**config.mk**
```make
export PLATFORM = ihp-sg13g2
export DESIGN_NAME = five_bit_compare_sequencer
export DESIGN_NICKNAME = d
export VERILOG_FILES = /design/src/rtl/five_bit_compare_sequencer.sv
export SDC_FILE = /design/constraint.sdc
export NUM_CORES = 1
export LEC_CHECK = 0
export CORE_MARGIN = 18
export CORE_UTILIZATION = 30
export CTS_CLUSTER_DIAMETER = 150
export DETAILED_ROUTE_END_ITERATION = 8
export DONT_BUFFER_PORTS = 1
export GPL_ROUTABILITY_DRIVEN = 0
export HOLD_SLACK_MARGIN = 0.06
export PLACE_DENSITY = 0.46
export SETUP_SLACK_MARGIN = 0.02
export SKIP_LAST_GASP = 1
export SLEW_MARGIN = 20
export SYNTH_ARGS = -nofsm -noshare
export SYNTH_HDL_FRONTEND = slang
export SYNTH_SLANG_ARGS = --single-unit
```
**constraint.sdc**
```tcl
create_clock -name clk -period 1.3 [get_ports clk]
set_input_delay 0.26 -clock clk [delete_from_list [all_inputs] [get_ports clk]]
set_output_delay 0.26 -clock clk [all_outputs]
set_load 0.005 [all_outputs]
```
**src/rtl/five_bit_compare_sequencer.sv**
```systemverilog
// Bit-serial magnitude comparator: scans captured operands MSB-first, one bit per clock.
// Build option EARLY_EXIT_EN: stop scanning at the first differing bit instead of bit 0.
module five_bit_compare_sequencer #(
    parameter int WIDTH = 5,
    parameter int CNTW  = 5
) (
    input  logic             clk,
    input  logic             rst,
    input  logic             start,
    input  logic [WIDTH-1:0] A,
    input  logic [WIDTH-1:0] B,
    output logic             ready,
    output logic             done,
    output logic             E,
    output logic             L,
    output logic             G,
    output logic [CNTW-1:0]  bits_used,
    output logic [1:0]       state_dbg
);

    localparam int IDXW = (WIDTH > 1) ? $clog2(WIDTH) : 1;

    // Handshake: a request is taken on any rising edge where start=1 and ready=1;
    // A/B are sampled on that edge only, and done pulses for one cycle per result.
    typedef enum logic [1:0] {
        S_IDLE = 2'd0,
        S_SCAN = 2'd1,
        S_DONE = 2'd2
    } state_t;

    state_t            state_q, state_d;
    logic [WIDTH-1:0]  a_q, a_d, b_q, b_d;
    logic              eq_q, eq_d, lt_q, lt_d, gt_q, gt_d;
    logic [IDXW-1:0]   idx_q, idx_d;
    logic [CNTW-1:0]   cnt_q, cnt_d;
    logic              e_q, e_d, l_q, l_d, g_q, g_d;
    logic [CNTW-1:0]   bits_q, bits_d;

    logic              a_bit, b_bit, bit_differs;
    logic              eq_nx, lt_nx, gt_nx;
    logic [CNTW-1:0]   cnt_nx;
    logic              last_step;
    logic              accept;

    // One shared bit-slice step: flags only move while still equal so far.
    assign a_bit       = a_q[idx_q];
    assign b_bit       = b_q[idx_q];
    assign bit_differs = a_bit ^ b_bit;
    assign eq_nx       = eq_q & ~bit_differs;
    assign gt_nx       = gt_q | (eq_q & a_bit & ~b_bit);
    assign lt_nx       = lt_q | (eq_q & ~a_bit & b_bit);
    assign cnt_nx      = cnt_q + CNTW'(1);
    assign accept      = start && (state_q == S_IDLE || state_q == S_DONE);

`ifdef EARLY_EXIT_EN
    assign last_step = (idx_q == '0) || (eq_q && bit_differs);
`else
    assign last_step = (idx_q == '0);
`endif

    always_ff @(posedge clk) begin
        if (rst) begin
            state_q <= S_IDLE;
            a_q     <= '0;
            b_q     <= '0;
            eq_q    <= 1'b0;
            lt_q    <= 1'b0;
            gt_q    <= 1'b0;
            idx_q   <= '0;
            cnt_q   <= '0;
            e_q     <= 1'b0;
            l_q     <= 1'b0;
            g_q     <= 1'b0;
            bits_q  <= '0;
        end else begin
            state_q <= state_d;
            a_q     <= a_d;
            b_q     <= b_d;
            eq_q    <= eq_d;
            lt_q    <= lt_d;
            gt_q    <= gt_d;
            idx_q   <= idx_d;
            cnt_q   <= cnt_d;
            e_q     <= e_d;
            l_q     <= l_d;
            g_q     <= g_d;
            bits_q  <= bits_d;
        end
    end

    always_comb begin
        state_d = state_q;
        a_d     = a_q;
        b_d     = b_q;
        eq_d    = eq_q;
        lt_d    = lt_q;
        gt_d    = gt_q;
        idx_d   = idx_q;
        cnt_d   = cnt_q;
        e_d     = e_q;
        l_d     = l_q;
        g_d     = g_q;
        bits_d  = bits_q;

        case (state_q)
            S_IDLE: begin
                if (start) state_d = S_SCAN;
            end
            S_SCAN: begin
                eq_d  = eq_nx;
                lt_d  = lt_nx;
                gt_d  = gt_nx;
                cnt_d = cnt_nx;
                idx_d = idx_q - IDXW'(1);
                if (last_step) begin
                    e_d     = eq_nx;
                    l_d     = lt_nx;
                    g_d     = gt_nx;
                    bits_d  = cnt_nx;
                    state_d = S_DONE;
                end
            end
            S_DONE: begin
                state_d = start ? S_SCAN : S_IDLE;
            end
            default: state_d = S_IDLE;
        endcase

        // Capture is shared by IDLE and DONE so back-to-back requests lose no cycle.
        if (accept) begin
            a_d   = A;
            b_d   = B;
            eq_d  = 1'b1;
            lt_d  = 1'b0;
            gt_d  = 1'b0;
            idx_d = IDXW'(WIDTH - 1);
            cnt_d = '0;
        end
    end

    always_comb begin
        ready     = (state_q == S_IDLE) || (state_q == S_DONE);
        done      = (state_q == S_DONE);
        state_dbg = state_q;
    end

    assign E         = e_q;
    assign L         = l_q;
    assign G         = g_q;
    assign bits_used = bits_q;

endmodule

```
* Yosys cells after proc, flatten, opt, wreduce, memory -nomap -nowiden *
Index checks and enable logic that the tools add are counted.

storage, ports and cells
  output and inout bits = 12
  bits of input ports = 13
  flip-flop bits (word level) = 31
  word-level logic and storage cells = 51

cells by class
  muxes and demuxes = 12
  reductions and logical operators = 8
  add/sub/neg operators = 2
  equal/unequal tests = 4
  $lt $le $gt $ge = 1
  bitwise gates (word level) = 11

operators with widths
  operator                                                                      number
  1-bit binary-select mux with 3-bit select                                     2
  3-bit two-way mux                                                             2
  2-bit one-hot mux with 3 select lines                                         1
  5-bit by 1-bit adder with 5-bit output, second input constant                 1
  1-bit bitwise AND                                                             5
  1-bit two-way mux                                                             5
  3-bit by 4-bit less-than comparator with 1-bit output, second input constant  1
  2-bit two-way mux                                                             2
  2-bit inequality test, second input constant                                  2
  2-bit AND reduction                                                           2
  3-bit logical NOT                                                             1
  1-bit NOT                                                                     3
  3-bit by 1-bit subtractor with 3-bit output, second input constant            1
  2-bit by 1-bit equality test with 1-bit output, second input constant         1
  2-bit equality test, second input constant                                    1
  2-bit logical NOT                                                             1
  1-bit OR                                                                      2
  2-bit nonzero test                                                            1
  2-bit OR reduction                                                            1
  1-bit logical AND                                                             1
  1-bit logical OR                                                              1
  1-bit bitwise XOR                                                             1

* Logic depth before layout (Yosys ltp) *
Gate-level depths: netlist of the first run.

  depth after elaboration = 7
  gate-level depth with buffers = 6
  mapped depth without buffers = 5

* Worst setup path before layout of the first run *
OpenSTA, ideal clock, no wires.

  kind = reg-to-reg
  from = register idx_q[1]
  to = register eq_q
  period minus slack after synthesis = 1083 ps
  path buffers = 1
  setup time = 140 ps
  arrival = 943 ps
  setup slack = 217 ps
  data required time = 1160 ps
  cell stages (with the launch flop) = 7
  cell sequence = dfrbpq_1 > buf_16 > mux2_2 > mux2_1 > a221oi_1 > or2_2 > a221oi_1

between the ends
  cells in the longest elaborated chain, start to end = 7
  elaborated cells on any way between the ends = 9
  those cells by class = 6 x mux; 3 x bitwise

RTL lines
  element                                                              line    RTL
  start: declaration                                                   34      logic [IDXW-1:0] idx_q, idx_d;
  start signal: assignment                                             82      idx_q <= idx_d;
  1-bit binary-select mux with 3-bit select, on equally long branches  46, 47
  1-bit two-way mux, on equally long branches                          46, 47
  1-bit bitwise XOR (*)                                                48      assign bit_differs = a_bit ^ b_bit;
  1-bit NOT (*)                                                        49      assign eq_nx = eq_q & ~bit_differs;
  1-bit bitwise AND (*)                                                49
  1-bit two-way mux (*)                                                105     case (state_q)
  1-bit two-way mux (*)                                                130     if (accept) begin
  end signal: assignment                                               79      eq_q <= eq_d;
  end: declaration                                                     33      logic eq_q, eq_d, lt_q, lt_d, gt_q, gt_d;

Every way passes the cells marked *; elsewhere a longest branch is shown, timed or not. The select of a mux whose other input is x is not followed.
A chain may end at the register's enable or synchronous reset.

* Worst setup path in the final report of the first run *
Same ends and word-level chain as after synthesis.

==> results of run 1 <==
## worst register-to-register path: cells and delay by family (launching register included)
kind	cells	stage delay [ps]
AOI/OAI and AO/OA	2	270
muxes	2	340
DFF	1	260
and+or+nand+nor	1	160
## per-stage QoR
stage                     setup WS [ps]  power [uW]
after floorplan                     217        1500
after global placement              171        1520
after detailed placement            125        1520
after CTS                           112        2000
after global routing               23.1        2070
final                               136        1980
## placed cells by master (no fill, tap or decap), drive strengths merged, types with 2 or more instances in the layout
master	count
a221oi	5
buf	17
nand2	29
xor2	6
or2	2
or3	2
dfrbpq	31
inv	6
xnor2	5
nor2b	8
a21oi	19
nor2	25
o21ai	3
and2	2
mux2	6
tiehi	31
a22oi	2
## layer usage
metal	track usage [%]	share of wire, %	wire length (um)
Metal2	8.98	51	2320
Metal3	6.78	47	2110
Metal4	0	2.2	99
Metal5	0	0	0
## synth_stat cells, drive strengths merged, types with 2 or more instances
cell type,count
a221oi,5
inv,5
xor2,6
or2,2
or3,2
a21oi,19
dfrbpq,31
and2,2
mux2,6
xnor2,5
a22oi,2
buf,8
o21ai,3
nor2,25
nand2,29
nor2b,8
## layout make-up
type / instances / area share [%]
Sequential cell: 31 / 48.7
Multi-Input combinational cell: 119 / 36.9
Tie cell: 31 / 7.21
Clock buffer: 9 / 4.19
Timing Repair Buffer: 8 / 1.92
Inverter: 5 / 0.873
Clock inverter: 1 / 0.175
## flip-flops by register name, summed over array words and instances, names as in the netlist
signal / cells
idx_q: 3
E: 1
cnt_q: 5
gt_q: 1
a_q: 5
L: 1
lt_q: 1
eq_q: 1
b_q: 5
state_dbg: 2
G: 1
bits_used: 5
## power by group through the flow
stage | Clock (uW) | Combinational [uW] | Sequential [uW]
global placement | 0 | 130 | 1390
global route | 536 | 154 | 1380
detailed placement | 0 | 133 | 1390
finish | 474 | 136 | 1370
floorplan | 0 | 129 | 1370
CTS | 495 | 134 | 1370
## final timing paths
path         startpoint    to  slack, ps
min                 rst     G         90
max            idx_q[1]  eq_q        140
max reg2reg    idx_q[1]  eq_q        140
min reg2reg        lt_q  lt_q        290
## repair_timing
item                                    4_1_cts  5_1_grt
setup buffers                                 0        1
hold buffers                                  0        0
resized for setup                             0        0
endpoints found under the setup margin        0        2
## cells by family after synthesis
kind of cell           Yosys count  synth area share [%]
XOR/XNOR                        11                  5.68
flip-flops                      31                  54.0
AND/OR/NAND/NOR                 73                  20.8
multiplexers                     6                  4.07
AO/OA/AOI/OAI                   29                  10.5
buffers and inverters           13                  4.71
other                            1                 0.258
==> results_tabular.tex, run 1 <==
\begin{tabular}{lr}
\hline
Metric & Value \\
\hline
\multicolumn{2}{l}{\textbf{Timing}} \\
\quad Hold WS & 93.2 ps \\
\quad Share of the clock period used by the worst path & 89.5\% \\
\quad Pins over their slew limit & 0 \\
\quad Number of endpoints with negative hold slack in the final report & 0 \\
\quad Pins over their fanout limit & 0 \\
\quad Max-slew headroom at the worst pin & 91.7\% \\
\quad Transition at the pin with the smallest max-transition slack & 208 ps \\
\quad Min Tclk post-route & 1160 ps \\
\quad Count of final setup violators & 0 \\
\quad Max Clock Skew & 4.46 ps \\
\quad Highest Clock Rate & 0.859 GHz \\
\quad Unrepaired setup endpoints after global routing & false \\
\quad TNS Setup & 0 ps \\
\multicolumn{2}{l}{\textbf{Flow run}} \\
\quad Count of maximum capacitance violations & 0 \\
\multicolumn{2}{l}{\textbf{Logic synthesis}} \\
\quad Count of synthesis-stage warnings from yosys & 1 \\
\quad Synth area leaders & sg13g2\_dfrbpq\_1 (54\%), sg13g2\_nand2\_1 (7.2\%), sg13g2\_nor2\_1 (6.5\%) \\
\quad Post-Syn Instances & 164 \\
\quad Synthesized flop and latch total & 31 \\
\quad Dominant synthesized flop cell & sg13g2\_dfrbpq\_1 \\
\quad Unique cell type count in the Yosys netlist & 29 \\
\quad Leading area contributor after synthesis & sg13g2\_dfrbpq\_1 \\
\quad Portion of the post-synthesis area used by sequential elements & 54.0\% \\
\quad Cell Area, Synth & 2810 um2 \\
\quad Synth top area share & 54.0\% \\
\quad Syn avg cell area & 17.1 um2 \\
\multicolumn{2}{l}{\textbf{Detailed routing}} \\
\quad Final wirelength & 4.53 mm \\
\quad Length of the first detailed-routing pass in iterations & 4 \\
\quad Number of vias per cell & 5.36 \\
\quad DRC violation count after routing & 0 \\
\quad Number of DRC violations after detailed-routing iteration 0 & 41 \\
\quad Post-detailed-route wirelength per cell & 22.2 um \\
\quad Post-route ant nets & 0 \\
\quad Routed vias & 1094 \\
\multicolumn{2}{l}{\textbf{Worst setup path}} \\
\quad Worst Path Buf+Inv & 0 \\
\quad Cells along the critical path & mux2\_2 -> mux2\_1 -> a221oi\_1 -> or2\_2 -> a221oi\_1 \\
\quad Total number of cells along the worst setup path & 5 \\
\quad Endpoint type of the worst setup path & flop \\
\quad Cell with the biggest individual delay on the critical path & sg13g2\_dfrbpq\_1 \\
\quad Required arrival time at the worst endpoint & 1390 ps \\
\quad Startpoint kind of the worst setup timing path & flop \\
\quad Most frequent cell on the critical path & sg13g2\_a221oi\_1 \\
\quad Stage delay of the slowest cell on the critical path & 260 ps \\
\quad Family with the most delay on the worst path & multiplexers \\
\quad Critical path peak fanout & 7 \\
\quad Start-to-end type of the worst setup path & reg2reg \\
\quad Worst endpoint data arrival time & 1250 ps \\
\quad Count of cells along the worst register-to-register path & 5 \\
\multicolumn{2}{l}{\textbf{Clocking}} \\
\quad Sinks on the clock net & 31 \\
\quad Max H-tree Level & 3 \\
\quad Clock root cell & sg13g2\_buf\_4 \\
\quad Clock buffer count from CTS & 9 \\
\quad Number of buffers on the longest clock path & 2 \\
\quad CTS clk-pin slew, worst paths & 40 ps \\
\quad Clock insertion delay at the later pin of the skew report & 220 ps \\
\quad Clock tree from TritonCTS & built \\
\multicolumn{2}{l}{\textbf{Global route}} \\
\quad Largest net degree at the start of global routing & 25 \\
\quad Number of antenna violations at the first check in global routing & 0 \\
\quad Tot GR Track Use & 3.88\% \\
\quad Overflow left after global routing & 0 \\
\quad First-pass GRT wire length & 7.21 mm \\
\quad Number of global-route vias before repair & 1166 \\
\multicolumn{2}{l}{\textbf{Floorplan}} \\
\quad Core Box Area & 9120 um2 \\
\quad Number of tap cells added at floorplan & 0 \\
\quad Chip Width & 133 um \\
\quad Die area & 17600 um2 \\
\quad Effective utilization at floorplan & 30.8\% \\
\quad Row cnt & 25 \\
\quad Floorplan die height & 133 um \\
\quad Number of I/O pins & 25 \\
\multicolumn{2}{l}{\textbf{Pwr}} \\
\quad Cell Int Power & 1660 uW \\
\quad Power dissipated by switching net loads & 324 uW \\
\quad Reg power frac & 69.2\% \\
\quad Maximum resistive drop on vdd & 8760 uV \\
\quad Static leakage & 0.379 uW \\
\quad Part of the power in combinational logic & 6.9\% \\
\quad Switching share of power & 16.3\% \\
\quad Total power divided by cell area & 636 nW/um2 \\
\quad Clock network fraction of design power & 23.9\% \\
\multicolumn{2}{l}{\textbf{Status}} \\
\quad Run status & finished clean \\
\multicolumn{2}{l}{\textbf{Cells and area}} \\
\quad Count of antenna diodes in the layout & 0 \\
\quad Multi-input logic area & 1150 um2 \\
\quad Share of final-layout standard cells stronger than drive strength 1 & 7.84\% \\
\quad Non-filler cells, final & 204 \\
\quad Area occupied by registers & 1520 um2 \\
\quad Nets & 218 \\
\quad Finished layout cell area & 3120 um2 \\
\quad Final core utilization & 34.2\% \\
\quad Area growth from synthesis to layout & 11.0\% \\
\quad Fill cell count & 621 \\
\multicolumn{2}{l}{\textbf{Worst hold path}} \\
\quad Worst min path class & in2reg \\
\quad Hold Path Cell Cnt & 1 \\
\multicolumn{2}{l}{\textbf{Placement}} \\
\quad Placed Area & 2970 um2 \\
\quad Half-perimeter wire length after detailed placement & 3.49 mm \\
\quad Number of I/O port buffers & 0 \\
\quad Cell count after placement & 193 \\
\hline
\end{tabular}
No activity file was read; power rests on OpenSTA's default activity.
==> run 2: changes to the inputs <==
--- a/config.mk
+++ b/config.mk
@@ -12,7 +12,6 @@
 export DONT_BUFFER_PORTS = 1
 export GPL_ROUTABILITY_DRIVEN = 0
 export HOLD_SLACK_MARGIN = 0.06
-export PLACE_DENSITY = 0.46
 export SETUP_SLACK_MARGIN = 0.02
 export SKIP_LAST_GASP = 1
 export SLEW_MARGIN = 20
==> results_tabular.tex, run 2 (same netlist as run 1, synthesis figures left out) <==
\begin{tabular}{lr}
\hline
Metric & Value \\
\hline
\multicolumn{2}{l}{\textbf{Worst setup path}} \\
\quad Worst endpoint data arrival time & 1240 ps \\
\quad Startpoint kind of the worst setup timing path & flop \\
\quad Start-to-end type of the worst setup path & reg2reg \\
\quad Required arrival time at the worst endpoint & 1380 ps \\
\quad Endpoint type of the worst setup path & flop \\
\quad Critical path peak fanout & 8 \\
\multicolumn{2}{l}{\textbf{Worst hold path}} \\
\quad Worst min path class & in2reg \\
\multicolumn{2}{l}{\textbf{Floorplan}} \\
\quad Row cnt & 25 \\
\quad Chip Width & 133 um \\
\quad Effective utilization at floorplan & 30.8\% \\
\quad Die area & 17600 um2 \\
\quad Number of tap cells added at floorplan & 0 \\
\quad Core Box Area & 9120 um2 \\
\quad Number of I/O pins & 25 \\
\quad Floorplan die height & 133 um \\
\multicolumn{2}{l}{\textbf{Timing}} \\
\quad Count of final setup violators & 0 \\
\quad Min Tclk post-route & 1160 ps \\
\quad Unrepaired setup endpoints after global routing & false \\
\quad Pins over their fanout limit & 0 \\
\quad Number of endpoints with negative hold slack in the final report & 0 \\
\quad Share of the clock period used by the worst path & 89.2\% \\
\quad Transition at the pin with the smallest max-transition slack & 208 ps \\
\quad Pins over their slew limit & 0 \\
\quad Max-slew headroom at the worst pin & 91.7\% \\
\quad Hold WS & 87.9 ps \\
\quad Worst setup slack after layout & 141 ps \\
\quad Max Clock Skew & 4.34 ps \\
\quad Highest Clock Rate & 0.863 GHz \\
\quad TNS Setup & 0 ps \\
\multicolumn{2}{l}{\textbf{Detailed routing}} \\
\quad Number of vias per cell & 5.46 \\
\quad Final wirelength & 4.41 mm \\
\quad Routed vias & 1114 \\
\quad Post-detailed-route wirelength per cell & 21.6 um \\
\quad Post-route ant nets & 0 \\
\quad Number of DRC violations after detailed-routing iteration 0 & 79 \\
\quad Length of the first detailed-routing pass in iterations & 4 \\
\quad DRC violation count after routing & 0 \\
\multicolumn{2}{l}{\textbf{Clocking}} \\
\quad Clock root cell & sg13g2\_buf\_4 \\
\quad Number of buffers on the longest clock path & 2 \\
\quad Sinks on the clock net & 31 \\
\quad Clock insertion delay at the later pin of the skew report & 220 ps \\
\quad Clock buffer count from CTS & 9 \\
\quad Clock tree from TritonCTS & built \\
\quad Max H-tree Level & 3 \\
\quad CTS clk-pin slew, worst paths & 40 ps \\
\quad Setup bufs post-CTS & 0 \\
\multicolumn{2}{l}{\textbf{Global route}} \\
\quad Number of global-route vias before repair & 1127 \\
\quad Number of antenna violations at the first check in global routing & 0 \\
\quad Overflow left after global routing & 0 \\
\quad Tot GR Track Use & 3.86\% \\
\quad Largest net degree at the start of global routing & 25 \\
\quad First-pass GRT wire length & 7.16 mm \\
\multicolumn{2}{l}{\textbf{Cells and area}} \\
\quad Commonest cells after routing, fill and taps aside & sg13g2\_tiehi (31), sg13g2\_dfrbpq\_1 (30), sg13g2\_nand2\_1 (28) \\
\quad Area growth from synthesis to layout & 11.1\% \\
\quad Nets & 218 \\
\quad Share of final-layout standard cells stronger than drive strength 1 & 8.33\% \\
\quad Most common cell after layout, fill and taps aside & sg13g2\_tiehi \\
\quad Fill cell count & 615 \\
\quad Count of antenna diodes in the layout & 0 \\
\multicolumn{2}{l}{\textbf{Flow run}} \\
\quad Count of maximum capacitance violations & 0 \\
\multicolumn{2}{l}{\textbf{Status}} \\
\quad Run status & finished clean \\
\multicolumn{2}{l}{\textbf{Placement}} \\
\quad Number of I/O port buffers & 0 \\
\quad Half-perimeter wire length after detailed placement & 3.37 mm \\
\quad Worst setup slack before clock tree synthesis & 107 ps \\
\multicolumn{2}{l}{\textbf{Pwr}} \\
\quad Maximum resistive drop on vdd & 6130 uV \\
\quad Total Power & 1990 uW \\
\quad Total power divided by cell area & 637 nW/um2 \\
\quad Static leakage & 0.379 uW \\
\hline
\end{tabular}
[run 2: cell count changes in the layout (fill, tap and decap cells not counted)]
cell	previous run	this run
sg13g2_buf_2	1	0
sg13g2_dfrbpq_2	0	1
sg13g2_buf_1	7	8
sg13g2_nor2b_2	0	1
sg13g2_dfrbpq_1	31	30
sg13g2_nor2b_1	8	7
[run 2: cell type report]
cell class	count	area (um2)	area share (%)
Sequential cell	31	1520	48.7
Multi-Input combinational cell	119	1160	37.0
Tie cell	31	225	7.21
Clock buffer	9	131	4.18
Timing Repair Buffer	8	58.1	1.86
Inverter	5	27.2	0.872
Clock inverter	1	5.44	0.174
[run 2: worst paths after layout]
path / end / slack (ps) / cells past startpoint / from
worst max-delay path: G / 140 / 5 / idx_q[0]
worst min-delay path: b_q[3] / 90 / 1 / rst
worst max register to register: G / 140 / 5 / idx_q[0]
worst min register to register: lt_q / 290 / 2 / lt_q
[run 2: what timing repair did]
item | 4_1_cts | 5_1_grt
endpoints found under the setup margin | 0 | 3
hold buffers | 0 | 0
gates resized for setup | 0 | 2
[run 2: per-stage QoR]
stage,std cells,util [%],area [um2]
2_1_floorplan,194,-,3030
3_5_place_dp,194,32.7,2980
6_report,204,34.2,3120
5_1_grt,204,34.2,3120
3_3_place_gp,194,32.7,2980
4_1_cts,204,34.2,3120
[run 2: worst max-delay path, cell delays in order, from the launching register on]
cell and delay [ps]:
sg13g2_dfrbpq_1 270, sg13g2_nor2b_2 180, sg13g2_a22oi_1 100, sg13g2_a221oi_1 240, sg13g2_nand2_1 90, sg13g2_a221oi_1 140
[run 2: per-layer routing]
layer	GRT usage (%)	vias to the layer above	wire [um]
Metal1	-	618	-
Metal2	9.89	482	2390
Metal3	6.04	14	1970
Metal4	0	0	60
Metal5	0	-	0
[run 2: power breakdown]
part	internal (uW)	switching [uW]
logic	58.9	75.3
registers	1350	28.3
clock network	255	227
